===== src/rtl/i2c_codec_responder.sv =====
// i2c_codec_responder: I2C target that ACKs WM8731-style 3-byte control writes and reports each decoded register write.
module i2c_codec_responder #(
  parameter logic [6:0] DEV_ADDR    = 7'h1A,
  parameter int         SYNC_STAGES = 2
) (
  input  logic       i_clk,
  input  logic       i_rst,
  input  logic       i_scl,
  input  logic       i_sda,
  output logic       o_sda_oen,
  output logic       o_wr_valid,
  output logic [6:0] o_reg_addr,
  output logic [8:0] o_reg_data,
  output logic       o_busy,
  output logic       o_err,
  output logic [7:0] o_wr_count
);
  typedef enum logic [3:0] {IDLE, ADDR, ADDR_ACK, BYTE1, ACK1, BYTE2, ACK2, EXTRA, IGNORE} state_t;
  state_t state;
  logic [SYNC_STAGES-1:0] scl_sync, sda_sync;
  logic scl_prev, sda_prev, scl_s, sda_s;
  logic scl_rise, scl_fall, start_c, stop_c, in_data, in_ack;
  logic [2:0] bit_cnt;
  logic bit_seen;
  logic [7:0] sr, byte1, byte2;
  always_comb begin
    scl_s    = scl_sync[SYNC_STAGES-1];
    sda_s    = sda_sync[SYNC_STAGES-1];
    scl_rise = scl_s & ~scl_prev;
    scl_fall = ~scl_s & scl_prev;
    start_c  = scl_s & scl_prev & sda_prev & ~sda_s;
    stop_c   = scl_s & scl_prev & ~sda_prev & sda_s;
    in_data  = state inside {ADDR, BYTE1, BYTE2, EXTRA};
    in_ack   = state inside {ADDR_ACK, ACK1, ACK2};
  end
  // A bit only counts once its SCL high phase ends, so the SCL rise that precedes STOP is not an extra bit.
  always_ff @(posedge i_clk or posedge i_rst) begin
    if (i_rst) begin
      scl_sync   <= '1;
      sda_sync   <= '1;
      scl_prev   <= 1'b1;
      sda_prev   <= 1'b1;
      state      <= IDLE;
      bit_cnt    <= '0;
      bit_seen   <= 1'b0;
      sr         <= '0;
      byte1      <= '0;
      byte2      <= '0;
      o_sda_oen  <= 1'b0;
      o_wr_valid <= 1'b0;
      o_reg_addr <= '0;
      o_reg_data <= '0;
      o_busy     <= 1'b0;
      o_err      <= 1'b0;
      o_wr_count <= '0;
    end else begin
      scl_sync   <= {scl_sync[SYNC_STAGES-2:0], i_scl};
      sda_sync   <= {sda_sync[SYNC_STAGES-2:0], i_sda};
      scl_prev   <= scl_s;
      sda_prev   <= sda_s;
      o_wr_valid <= 1'b0;
      o_err      <= 1'b0;
      if (start_c) begin
        state     <= ADDR;
        bit_cnt   <= '0;
        bit_seen  <= 1'b0;
        o_sda_oen <= 1'b0;
        o_busy    <= 1'b1;
      end else if (stop_c) begin
        state     <= IDLE;
        bit_cnt   <= '0;
        bit_seen  <= 1'b0;
        o_sda_oen <= 1'b0;
        o_busy    <= 1'b0;
        if (state == EXTRA && bit_cnt == 3'd0) begin
          o_wr_valid <= 1'b1;
          o_reg_addr <= byte1[7:1];
          o_reg_data <= {byte1[0], byte2};
          o_wr_count <= o_wr_count + 8'd1;
        end else if (state != IDLE && state != IGNORE) begin
          o_err <= 1'b1;
        end
      end else if (scl_rise && in_data) begin
        sr       <= {sr[6:0], sda_s};
        bit_seen <= 1'b1;
      end else if (scl_fall && in_ack) begin
        bit_cnt   <= '0;
        o_sda_oen <= 1'b0;
        state     <= state == ADDR_ACK ? BYTE1 : state == ACK1 ? BYTE2 : EXTRA;
      end else if (scl_fall && in_data && bit_seen) begin
        bit_seen <= 1'b0;
        bit_cnt  <= bit_cnt + 3'd1;
        if (bit_cnt == 3'd7) begin
          case (state)
            ADDR: begin
              state     <= (sr[7:1] == DEV_ADDR && !sr[0]) ? ADDR_ACK : IGNORE;
              o_sda_oen <= sr[7:1] == DEV_ADDR && !sr[0];
            end
            BYTE1: begin
              byte1     <= sr;
              state     <= ACK1;
              o_sda_oen <= 1'b1;
            end
            BYTE2: begin
              byte2     <= sr;
              state     <= ACK2;
              o_sda_oen <= 1'b1;
            end
            default: begin
              o_err <= 1'b1;
              state <= IGNORE;
            end
          endcase
        end
      end
    end
  end
endmodule


===== config.mk =====
export PLATFORM = ihp-sg13g2
export DESIGN_NAME = i2c_codec_responder
export DESIGN_NICKNAME = d
export VERILOG_FILES = /design/src/rtl/i2c_codec_responder.sv
export SDC_FILE = /design/constraint.sdc
export NUM_CORES = 1
export LEC_CHECK = 0
export ABC_CLOCK_PERIOD_IN_PS = 2050
export BUFFER_PORTS_ARGS = -buffer_cell sg13g2_buf_4
export CAP_MARGIN = 0
export CORE_MARGIN = 20
export CORE_UTILIZATION = 45
export CTS_BUF_LIST = sg13g2_buf_8
export CTS_CLUSTER_DIAMETER = 60
export CTS_CLUSTER_SIZE = 5
export DETAILED_ROUTE_END_ITERATION = 16
export PLACE_DENSITY_LB_ADDON = 0.15
export SLEW_MARGIN = 20
export SYNTH_ARGS = -nofsm -noshare
export SYNTH_HDL_FRONTEND = slang
export SYNTH_SLANG_ARGS = --single-unit

===== constraint.sdc =====
create_clock -name i_clk -period 2.05 [get_ports i_clk]
set_input_delay 0.41 -clock i_clk [delete_from_list [all_inputs] [get_ports i_clk]]
set_output_delay 0.41 -clock i_clk [all_outputs]
set_load 0.005 [all_outputs]

# Yosys cells after proc, flatten, opt, wreduce, memory -nomap -nowiden
# Index checks and enable logic that the tools add are counted.
# classes
muxes,41
eq_ne,12
multipliers,0
n_div,0
shifts,0
add_sub_neg,2
reduce_logical,27
bitwise,15
order_cmp,0
# ops
cell,n
2-to-1 mux 4 bit,7
2-to-1 mux 1 bit,25
nonzero test 4 bit,5
2-to-1 mux 3 bit,6
equality test 4 x 3 -> 1 bit (second input constant),4
AND reduction 7 bit,2
case mux 4 bit (3 select lines),1
AND reduction 3 bit,3
adder 8 x 1 -> 8 bit (second input constant),1
equality test 4 x 2 -> 1 bit (second input constant),2
!= test 4 bit (second input constant),2
inverter 1 bit,8
bitwise AND 1 bit,7
equality test 7 x 5 -> 1 bit (second input constant),1
logical AND 1 bit,7
nonzero test 5 bit,1
equality test 4 x 1 -> 1 bit (second input constant),1
AND reduction 2 bit,2
AND reduction 4 bit,1
adder 3 x 1 -> 3 bit (second input constant),1
equality test 3 bit (second input constant),1
zero test 3 bit,1
!= test 3 bit (second input constant),1
nonzero test 3 bit,1
other kinds (6),6
# totals
elab_cells,114
mem_bits_rw,0
ff_bits,66
mem_bits_ro,0
out_inout_bits,28
inputBits,4
latch_bits,0
memories,0

# Logic depth before layout (Yosys ltp)
# Gate-level depths: netlist of the first run.
# logic_depth
depth_word,10
depth_mapped,7
mapped_depth_nobuf,4

# Least setup slack after synthesis of the first run
# No wires, ideal clock.
# synth_path
kind,reg2reg
startpoint,register state[0]
endpoint,register o_reg_addr[3]
setup_ps,122
path_slack_ps,846
t_required_ps,1928
path_stages_with_launch,8
synth_period_minus_slack_ps,1204
arrival_ps,1082
n_path_buf,3
path_cell_list,dfrbpq_1 buf_16 nor2b_2 nand4_1 nor2_2 buf_8 buf_16 mux2_1
# synth_via
elab_chain_cells,3
# synth_lines
item,line_no,source
"start, declared",19,state_t state;
"start signal, assigned",89,state <= state == ADDR_ACK ? BYTE1 : state == ACK1 ? BYTE2 : EXTRA;
"start signal, assigned",96,state <= (sr[7:1] == DEV_ADDR && !sr[0]) ? ADDR_ACK : IGNORE;
equality test 4 x 3 -> 1 bit,75,if (state == EXTRA && bit_cnt == 3'd0) begin
logical AND 1 bit,75,
AND reduction 3 bit (no line),n/a,
"end signal, assigned",77,o_reg_addr <= byte1[7:1];
"end, declared",12,"output logic [6:0] o_reg_addr,"
# Every way passes these cells.
# A chain may end at the register's enable or synchronous reset.

# Worst setup path after layout of the first run
# layout_path
startpoint,register state[0]
endpoint,register o_reg_data[2]
# layout_via
elab_chain_cells,3
# layout_lines
item,line_no,source
equality test 4 x 3 -> 1 bit,75,
logical AND 1 bit,75,
AND reduction 3 bit (no line),n/a,
"end signal, assigned",78,"o_reg_data <= {byte1[0], byte2};"
"end, declared",13,"output logic [8:0] o_reg_data,"
# Every way passes these cells.

==> results of run 1 <==
[registers in the layout (all words and copies together) (netlist names), 2 cells and up]
signal      flops
sr              8
byte1           8
scl_sync        2
o_reg_addr      7
o_wr_count      8
sda_sync        2
state           4
bit_cnt         3
byte2           8
o_reg_data      9
[worst max-delay path by stage]
stage	to	slack (ns)	cells after the start
finish	o_reg_data[2]$_DFFE_PP0P_	0.57	5
global route	o_reg_data[0]$_DFFE_PP0P_	0.45	5
CTS	o_reg_data[0]$_DFFE_PP0P_	0.56	5
detailed placement	o_reg_data[3]$_DFFE_PP0P_	0.56	5
global placement	o_reg_data[0]$_DFFE_PP0P_	0.59	5
floorplan	bit_cnt[0]$_DFFE_PP0P_	0.28	1
[routing by layer]
metal,vias up,track usage,routed length (um)
Metal5,-,0,0
Metal4,0,0,121
Metal3,17,0.08572,3461
Metal2,779,0.1173,3784
Metal1,949,-,-
[final cells by class]
class                   count  area [um2]  share of cell area
clock buffers              17       401.0             0.06621
repair buffers             53       613.3              0.1013
multi-input cells         132        1678              0.2771
inverters                  10       54.43            0.008987
clock inverters            14       76.20             0.01258
flip-flops and latches     66        3233              0.5339
[cells by family after synthesis]
kind of cell | Yosys count | synth area share
AND/OR/NAND/NOR | 67 | 0.1252
flip-flops | 66 | 0.6283
multiplexers | 38 | 0.1340
buffers and inverters | 18 | 0.04549
AO/OA/AOI/OAI | 14 | 0.03032
XOR/XNOR | 13 | 0.03667
[worst max-delay path: cells and delay by family (launching register included)]
kind,cells,cell delay (ns)
buf+inv,1,0.22
mux,1,0.19
simple gates,3,0.73
flops,1,0.22
[cell usage in the layout, fill, tap and decap left out, drive strengths merged, types with 2 or more instances in the layout]
master	netlist	routed
a21o	2	2
nor4	5	5
nand3b	5	5
nand4	5	5
nand3	3	3
buf	8	70
nor2b	2	2
nand2b	6	6
inv	10	24
xnor2	6	6
or4	2	2
xor2	7	7
or2	5	5
a21oi	6	6
dfrbpq	66	66
nor2	10	10
nand2	13	13
a221oi	4	4
o21ai	2	2
nor3	9	9
mux2	38	38
[stage by stage]
stage,instance area [um2],cells
floorplan,5146,216
global placement,5579,261
detailed placement,5579,261
CTS,6056,292
global route,6056,292
finish,6056,292
[where the power goes]
part	total (W)	internal, W	switching (W)
clock	0.000984	0.000622	0.000362
combinational	0.0000720	0.0000319	0.0000400
sequential	0.00182	0.00179	0.0000295
total	0.00288	0.00245	0.000431
==> results.cfg, run 1 <==
[place]
io_buffers = 31
post-place-ws_ns = 0.5625
dp_hpwl_um = 5449
place_congestion = 0.4866

[setup_path]
worstPathRequired_ns = 2.15
ff2ff_path_depth = 5
cp-end-kind = flip-flop
crit_chain = nor2b_2, nand4_1, nor2_2, buf_2, mux2_1
timing.rr.end = o_reg_data[2]$_DFFE_PP0P_
cp-start-kind = flip-flop
path_class = reg -> reg
cp_slowest_stage_delay_ns = 0.29
ff2ff_setup_slack_ns = 0.57
worstPathArrival_ns = 1.59
cpMaxStageDelayCell = nand4_1
path_max_fanout = 8
startpoint = state[0]$_DFFE_PP0P_
reg2reg_from = state[0]$_DFFE_PP0P_

[clocking]
htreeDepth = 4
cts_made_buffers = 17
ctsHoldBuffers = 0
cts_resized = 0
cts_tree = built
clock_sinks = 66
postCtsSetupBuffers = 0
cts-root-buf = buf_8
clk_latency_ns = 0.22
clk_pin_slew_worst_paths_ns = 0.03
cts.path.max_buffers = 2

[timing]
fin_hold_ws_ns = 0.1904
fmax_mhz = 675.4
hold_violations = 0
worst_pin_slew_ns = 0.3391
slew_headroom = 0.8647
drv_slew = 0
setup_viol = 0
fin_worst_skew_ns = 0.004750
rsz0062_at_grt = false
drv_fanout = 1
layout_setup_ws_ns = 0.5694
tns_ns = 0
period_minus_slack_ns = 1.481
fin_crit_sh = 0.7222

[global_routing]
grt_pass1_wl_um = 11960
globalRouteTotalUtil = 0.04987
antenna_found_initial = 0
overflow = 0
grt_max_degree = 17
grt_pass1_vias = 1906

[synthesis]
yosysUniqueCellTypes = 31
ys_seq_area_frac = 0.6283
avgSynthCellArea_um2 = 23.82
yosys_warnings = 1
synth_top_cell_area_share = 0.6283
yosysMostFrequentCell = dfrbpq_1
synth_cells = 216
ys_ff_latch = 66
synth_nets = 220
synth.area.top_cells = dfrbpq_1 63%, mux2_1 13%, xor2_1 2.0%, nand2_1 1.8%, buf_16 1.8%
yosys.area.top_type = dfrbpq_1
netlist_area_um2 = 5146
synth_common_cells = 66 x dfrbpq_1, 38 x mux2_1, 13 x nand2_1
synthFlopType = dfrbpq_1

[floorplan]
rows = 27
die-area_um2 = 21590
initial_utilization = 0.4731
io_pins = 32
n_tap_cell = 0
core_area_um2 = 10880
fp.dieH_um = 146.9
die_x_um = 146.9

[routing]
vias = 1745
wl_um = 7368
drt_iter0_drc = 60
drt-pass1-iter-count = 4
drc = 0
ant_nets = 0
wl_per_cell_um = 25.23
drt-vias-per-instance = 5.976

[final_layout]
fillers = 559
antenna_cells = 0
final_core_util = 0.5569
drive_gt1_frac = 0.1884
nets = 284
area_growth_pct = 17.70

[power_and_ir_drop]
power.density_nw_per_um2 = 475.1
p_leak_nw = 342.3
total_power_w = 0.002877
ir_drop_mv = 3.300

[min_path]
min-delay-start = scl_sync[0]$_DFF_PP1_
hold_path_depth = 0
hp-class = reg -> reg
hold_end = scl_sync[1]$_DFF_PP1_

[run_status]
status = finished with violations
violations = fanout limit

[flow_run]
maxCapViolCount = 0
Power figures use the tool's default switching activity.
==> inputs of run 2 (changes only) <==
ABC_CLOCK_PERIOD_IN_PS = 1400   (was 2050)
clock period = 1.4 ns   (was 2.05 ns; I/O delays follow)
==> results.cfg, run 2 (synthesis gave the netlist of run 1 again) <==
[timing]
worst_pin_slew_ns = 0.2621
setup_viol = 0
rsz0062_at_grt = false
layout_setup_ws_ns = 0.1274
fin_crit_sh = 0.9090
drv_slew = 0
fmax_mhz = 785.8
drv_fanout = 1
hold_violations = 0
tns_ns = 0
period_minus_slack_ns = 1.273
slew_headroom = 0.8955
fin_worst_skew_ns = 0.003410

[place]
dp_hpwl_um = 5421
dp_cells = 272
place_congestion = 0.4850
io_buffers = 31
post-place-ws_ns = 0.1679

[clocking]
cts_made_buffers = 17
clk_pin_slew_worst_paths_ns = 0.03
clock_sinks = 66
ctsHoldBuffers = 0
clk_latency_ns = 0.22
cts.path.max_buffers = 2
cts_resized = 0
postCtsSetupBuffers = 0
htreeDepth = 4
cts-root-buf = buf_8
cts_tree = built

[global_routing]
globalRouteTotalUtil = 0.05061
antenna_found_initial = 0
grt_pass1_vias = 1930
grt_max_degree = 17
overflow = 0
grt_pass1_wl_um = 11910

[final_layout]
area_growth_pct = 19.60
antenna_cells = 0
nets = 295
top_register = o_reg_data
drive_gt1_frac = 0.1881
fillers = 577
final_cell_mix = 66 x dfrbpq_1, 38 x mux2_1, 31 x buf_4, 30 x buf_1, 23 x inv_1
layout_commonest_cell = dfrbpq_1
final_core_util = 0.5659
finalNonFillerCells = 303
largest_register_ffs = 9

[setup_path]
cp-start-kind = flip-flop
path_max_fanout = 6
ff2ff_setup_slack_ns = 0.13
ff2ff_path_depth = 5
crit_path_end = byte2[5]$_DFFE_PP0P_
timing.rr.end = byte2[5]$_DFFE_PP0P_
worstPathArrival_ns = 1.38
cp-end-kind = flip-flop
path_class = reg -> reg
startpoint = state[0]$_DFFE_PP0P_
worstPathRequired_ns = 1.51
reg2reg_from = state[0]$_DFFE_PP0P_

[routing]
wl_metal3_um = 3630
top_layer = Metal4
vias = 1771
drt_iter0_drc = 60
wl_metal4_um = 13
drt-pass1-iter-count = 4
drt-vias-per-instance = 5.845
drc = 0
wl_per_cell_um = 24.39
drt-metal2-wl_um = 3745
ant_nets = 0
wl_um = 7389

[floorplan]
core_area_um2 = 10880
die_x_um = 146.9
rows = 27
die-area_um2 = 21590
io_pins = 32
initial_utilization = 0.4731
fp.dieH_um = 146.9
n_tap_cell = 0

[power_and_ir_drop]
ir_drop_mv = 5.974
p_leak_nw = 331.5
power.density_nw_per_um2 = 686.6

[flow_run]
maxCapViolCount = 0

[run_status]
violations = fanout limit
status = finished with violations

[min_path]
hp-class = in -> reg
-- run 2: report_power, final --
group / internal [W] / total, W / switching, W
Sequential: 0.00262 / 0.00267 / 0.0000421
Combinational: 0.0000518 / 0.000112 / 0.0000603
Clock: 0.000911 / 0.00145 / 0.000536
-- run 2: how the worst min path moves through the flow --
stage,start,to,slack [ns],depth (start not counted)
2_1_floorplan,scl_sync[0]$_DFF_PP1_,scl_sync[1]$_DFF_PP1_,0.18,0
3_3_place_gp,scl_sync[0]$_DFF_PP1_,scl_sync[1]$_DFF_PP1_,0.18,0
3_5_place_dp,scl_sync[0]$_DFF_PP1_,scl_sync[1]$_DFF_PP1_,0.19,0
4_1_cts,i_sda,sda_sync[0]$_DFF_PP1_,0.16,2
5_1_grt,i_sda,sda_sync[0]$_DFF_PP1_,0.15,2
6_report,i_sda,sda_sync[0]$_DFF_PP1_,0.17,2
-- run 2: per-layer routing --
layer / global-route usage / vias to the layer above
Metal5: 0 / -
Metal4: 0 / 0
Metal3: 0.08881 / 8
Metal2: 0.1167 / 791
Metal1: - / 972
-- run 2: area by class of cell --
class                      count  area (um2)  share of cell area
sequential                    66        3233              0.5254
multi-input combinational    132        1678              0.2727
timing repair buffer          64       709.4              0.1153
clock buffer                  17       401.0             0.06515
clock inverter                14       76.20             0.01238
inverter                      10       56.25            0.009139
-- run 2: critical path, cell delays in order, from the launching register on --
cell and delay, ns:
dfrbpq_1 0.21, nand3b_1 0.17, nor4_2 0.23, nand3b_1 0.17, buf_1 0.20, mux2_1 0.17
-- run 2: metrics by stage --
stage	total power (W)	hold WS, ns	cell area, um2
2_1_floorplan	0.002757	0.1836	5147
3_3_place_gp	0.002800	0.1837	5663
3_5_place_dp	0.002802	0.1853	5677
4_1_cts	0.004253	0.1615	6154
5_1_grt	0.004344	0.1519	6154
6_report	0.004226	0.1723	6154
==> inputs of run 3 (changes only) <==
CORE_ASPECT_RATIO = 0.75   (was not set)
==> results.cfg, run 3 (synthesis gave the netlist of run 1 again) <==
[setup_path]
cp-end-kind = flip-flop
path_class = reg -> reg
ff2ff_setup_slack_ns = 0.14
worstPathArrival_ns = 1.36
cpMaxStageDelayCell = nor2_2
worstPathRequired_ns = 1.50
ff2ff_path_depth = 5
cp-start-kind = flip-flop
crit_family = simple AND/OR/NAND/NOR gates
crit_buf_inv = 1
path_max_fanout = 8
crit_chain = nor2b_2, nand4_1, nor2_2, buf_1, mux2_1
cp_slowest_stage_delay_ns = 0.25
reg2reg_from = state[0]$_DFFE_PP0P_
timing.rr.end = o_reg_data[7]$_DFFE_PP0P_

[clocking]
cts_resized = 0
htreeDepth = 4
clk_latency_ns = 0.22
cts-root-buf = buf_8
clk_pin_slew_worst_paths_ns = 0.03
cts_made_buffers = 17
cts_tree = built
cts.path.max_buffers = 2
clock_sinks = 66
postCtsSetupBuffers = 0
ctsHoldBuffers = 0

[global_routing]
overflow = 0
grt_max_degree = 17
globalRouteTotalUtil = 0.05284
grt_pass1_vias = 2012
grt_pass1_wl_um = 12640
antenna_found_initial = 0

[place]
dp_hpwl_um = 5685
post-place-ws_ns = 0.1441
io_buffers = 31
dp_cells = 268
place_congestion = 0.4831

[timing]
drv_slew = 0
fmax_mhz = 793.3
hold_violations = 0
period_minus_slack_ns = 1.260
fin_crit_sh = 0.9003
layout_setup_ws_ns = 0.1395
worst_pin_slew_ns = 0.3172
drv_fanout = 1
setup_viol = 0
fin_worst_skew_ns = 0.006591
tns_ns = 0
slew_headroom = 0.8735
rsz0062_at_grt = false

[min_path]
min-delay-start = i_scl
hold_path_depth = 2
hold_end = scl_sync[0]$_DFF_PP1_
hp-class = in -> reg

[final_layout]
drive_gt1_frac = 0.2007
fillers = 540
nets = 291
final_cell_mix = 66 x dfrbpq_1, 38 x mux2_1, 32 x buf_4, 23 x inv_1, 23 x buf_1
top_register = o_reg_data
final_core_util = 0.5744
antenna_cells = 0
finalNonFillerCells = 299
area_growth_pct = 19.25
layout_commonest_cell = dfrbpq_1
largest_register_ffs = 9

[routing]
drt_iter0_drc = 62
wl_um = 7734
drt-vias-per-instance = 5.853
wl_metal4_um = 19
drt-pass1-iter-count = 4
vias = 1750
ant_nets = 0
wl_per_cell_um = 25.87
wl_metal3_um = 3800
drc = 0
drt-metal2-wl_um = 3914

[floorplan]
n_tap_cell = 0
core_area_um2 = 10680
io_pins = 32
die_x_um = 163.5
rows = 23
die-area_um2 = 21680
initial_utilization = 0.4817
fp.dieH_um = 132.6

[power_and_ir_drop]
p_leak_nw = 327.5
power.density_nw_per_um2 = 689.8
total_power_w = 0.004233
ir_drop_mv = 7.872

[flow_run]
maxCapViolCount = 0

[run_status]
status = finished with violations
violations = fanout limit
[run 3: cell type report]
type / instances / area, um2 / share of cell area
sequential: 66 / 3233 / 0.5269
multi-input combinational: 132 / 1678 / 0.2735
timing repair buffer: 60 / 691.3 / 0.1127
clock buffer: 17 / 401.0 / 0.06535
clock inverter: 14 / 76.20 / 0.01242
inverter: 10 / 56.25 / 0.009166
[run 3: worst max path at each step]
| stage | start | to | depth (start not counted) | slack, ns |
|---|---|---|---|---|
| 2_1_floorplan | state[0]$_DFFE_PP0P_ | o_reg_addr[3]$_DFFE_PP0P_ | 7 | 0.20 |
| 3_3_place_gp | state[0]$_DFFE_PP0P_ | o_reg_addr[5]$_DFFE_PP0P_ | 5 | 0.18 |
| 3_5_place_dp | state[0]$_DFFE_PP0P_ | o_reg_data[7]$_DFFE_PP0P_ | 5 | 0.14 |
| 4_1_cts | state[0]$_DFFE_PP0P_ | o_reg_data[7]$_DFFE_PP0P_ | 5 | 0.13 |
| 5_1_grt | scl_sync[1]$_DFF_PP1_ | byte1[0]$_DFFE_PP0P_ | 5 | 0.07 |
| 6_report | state[0]$_DFFE_PP0P_ | o_reg_data[7]$_DFFE_PP0P_ | 5 | 0.14 |
[run 3: metal layers]
metal	vias up	GRT usage	part of all wire
Metal1	962	-	-
Metal2	782	0.1192	0.51
Metal3	6	0.09456	0.49
Metal4	0	0	0.0025
Metal5	-	0	0
[run 3: stage by stage]
step / instance area, um2 / hold WS, ns
finish: 6136 / 0.1743
global route: 6136 / 0.1476
CTS: 6136 / 0.1631
detailed placement: 5659 / 0.1861
global placement: 5659 / 0.1844
floorplan: 5147 / 0.1836
[run 3: report_power, final]
group          internal [W]  total, W  switching, W
clock network      0.000911   0.00145      0.000539
logic             0.0000514  0.000116     0.0000648
registers           0.00262   0.00267     0.0000430
[run 3: worst reg2reg max path: cells and delay by family, from the launching register on]
family	cells	stage delay, ns
buf+inv	1	0.17
simple gates	3	0.57
flops	1	0.24
mux	1	0.17
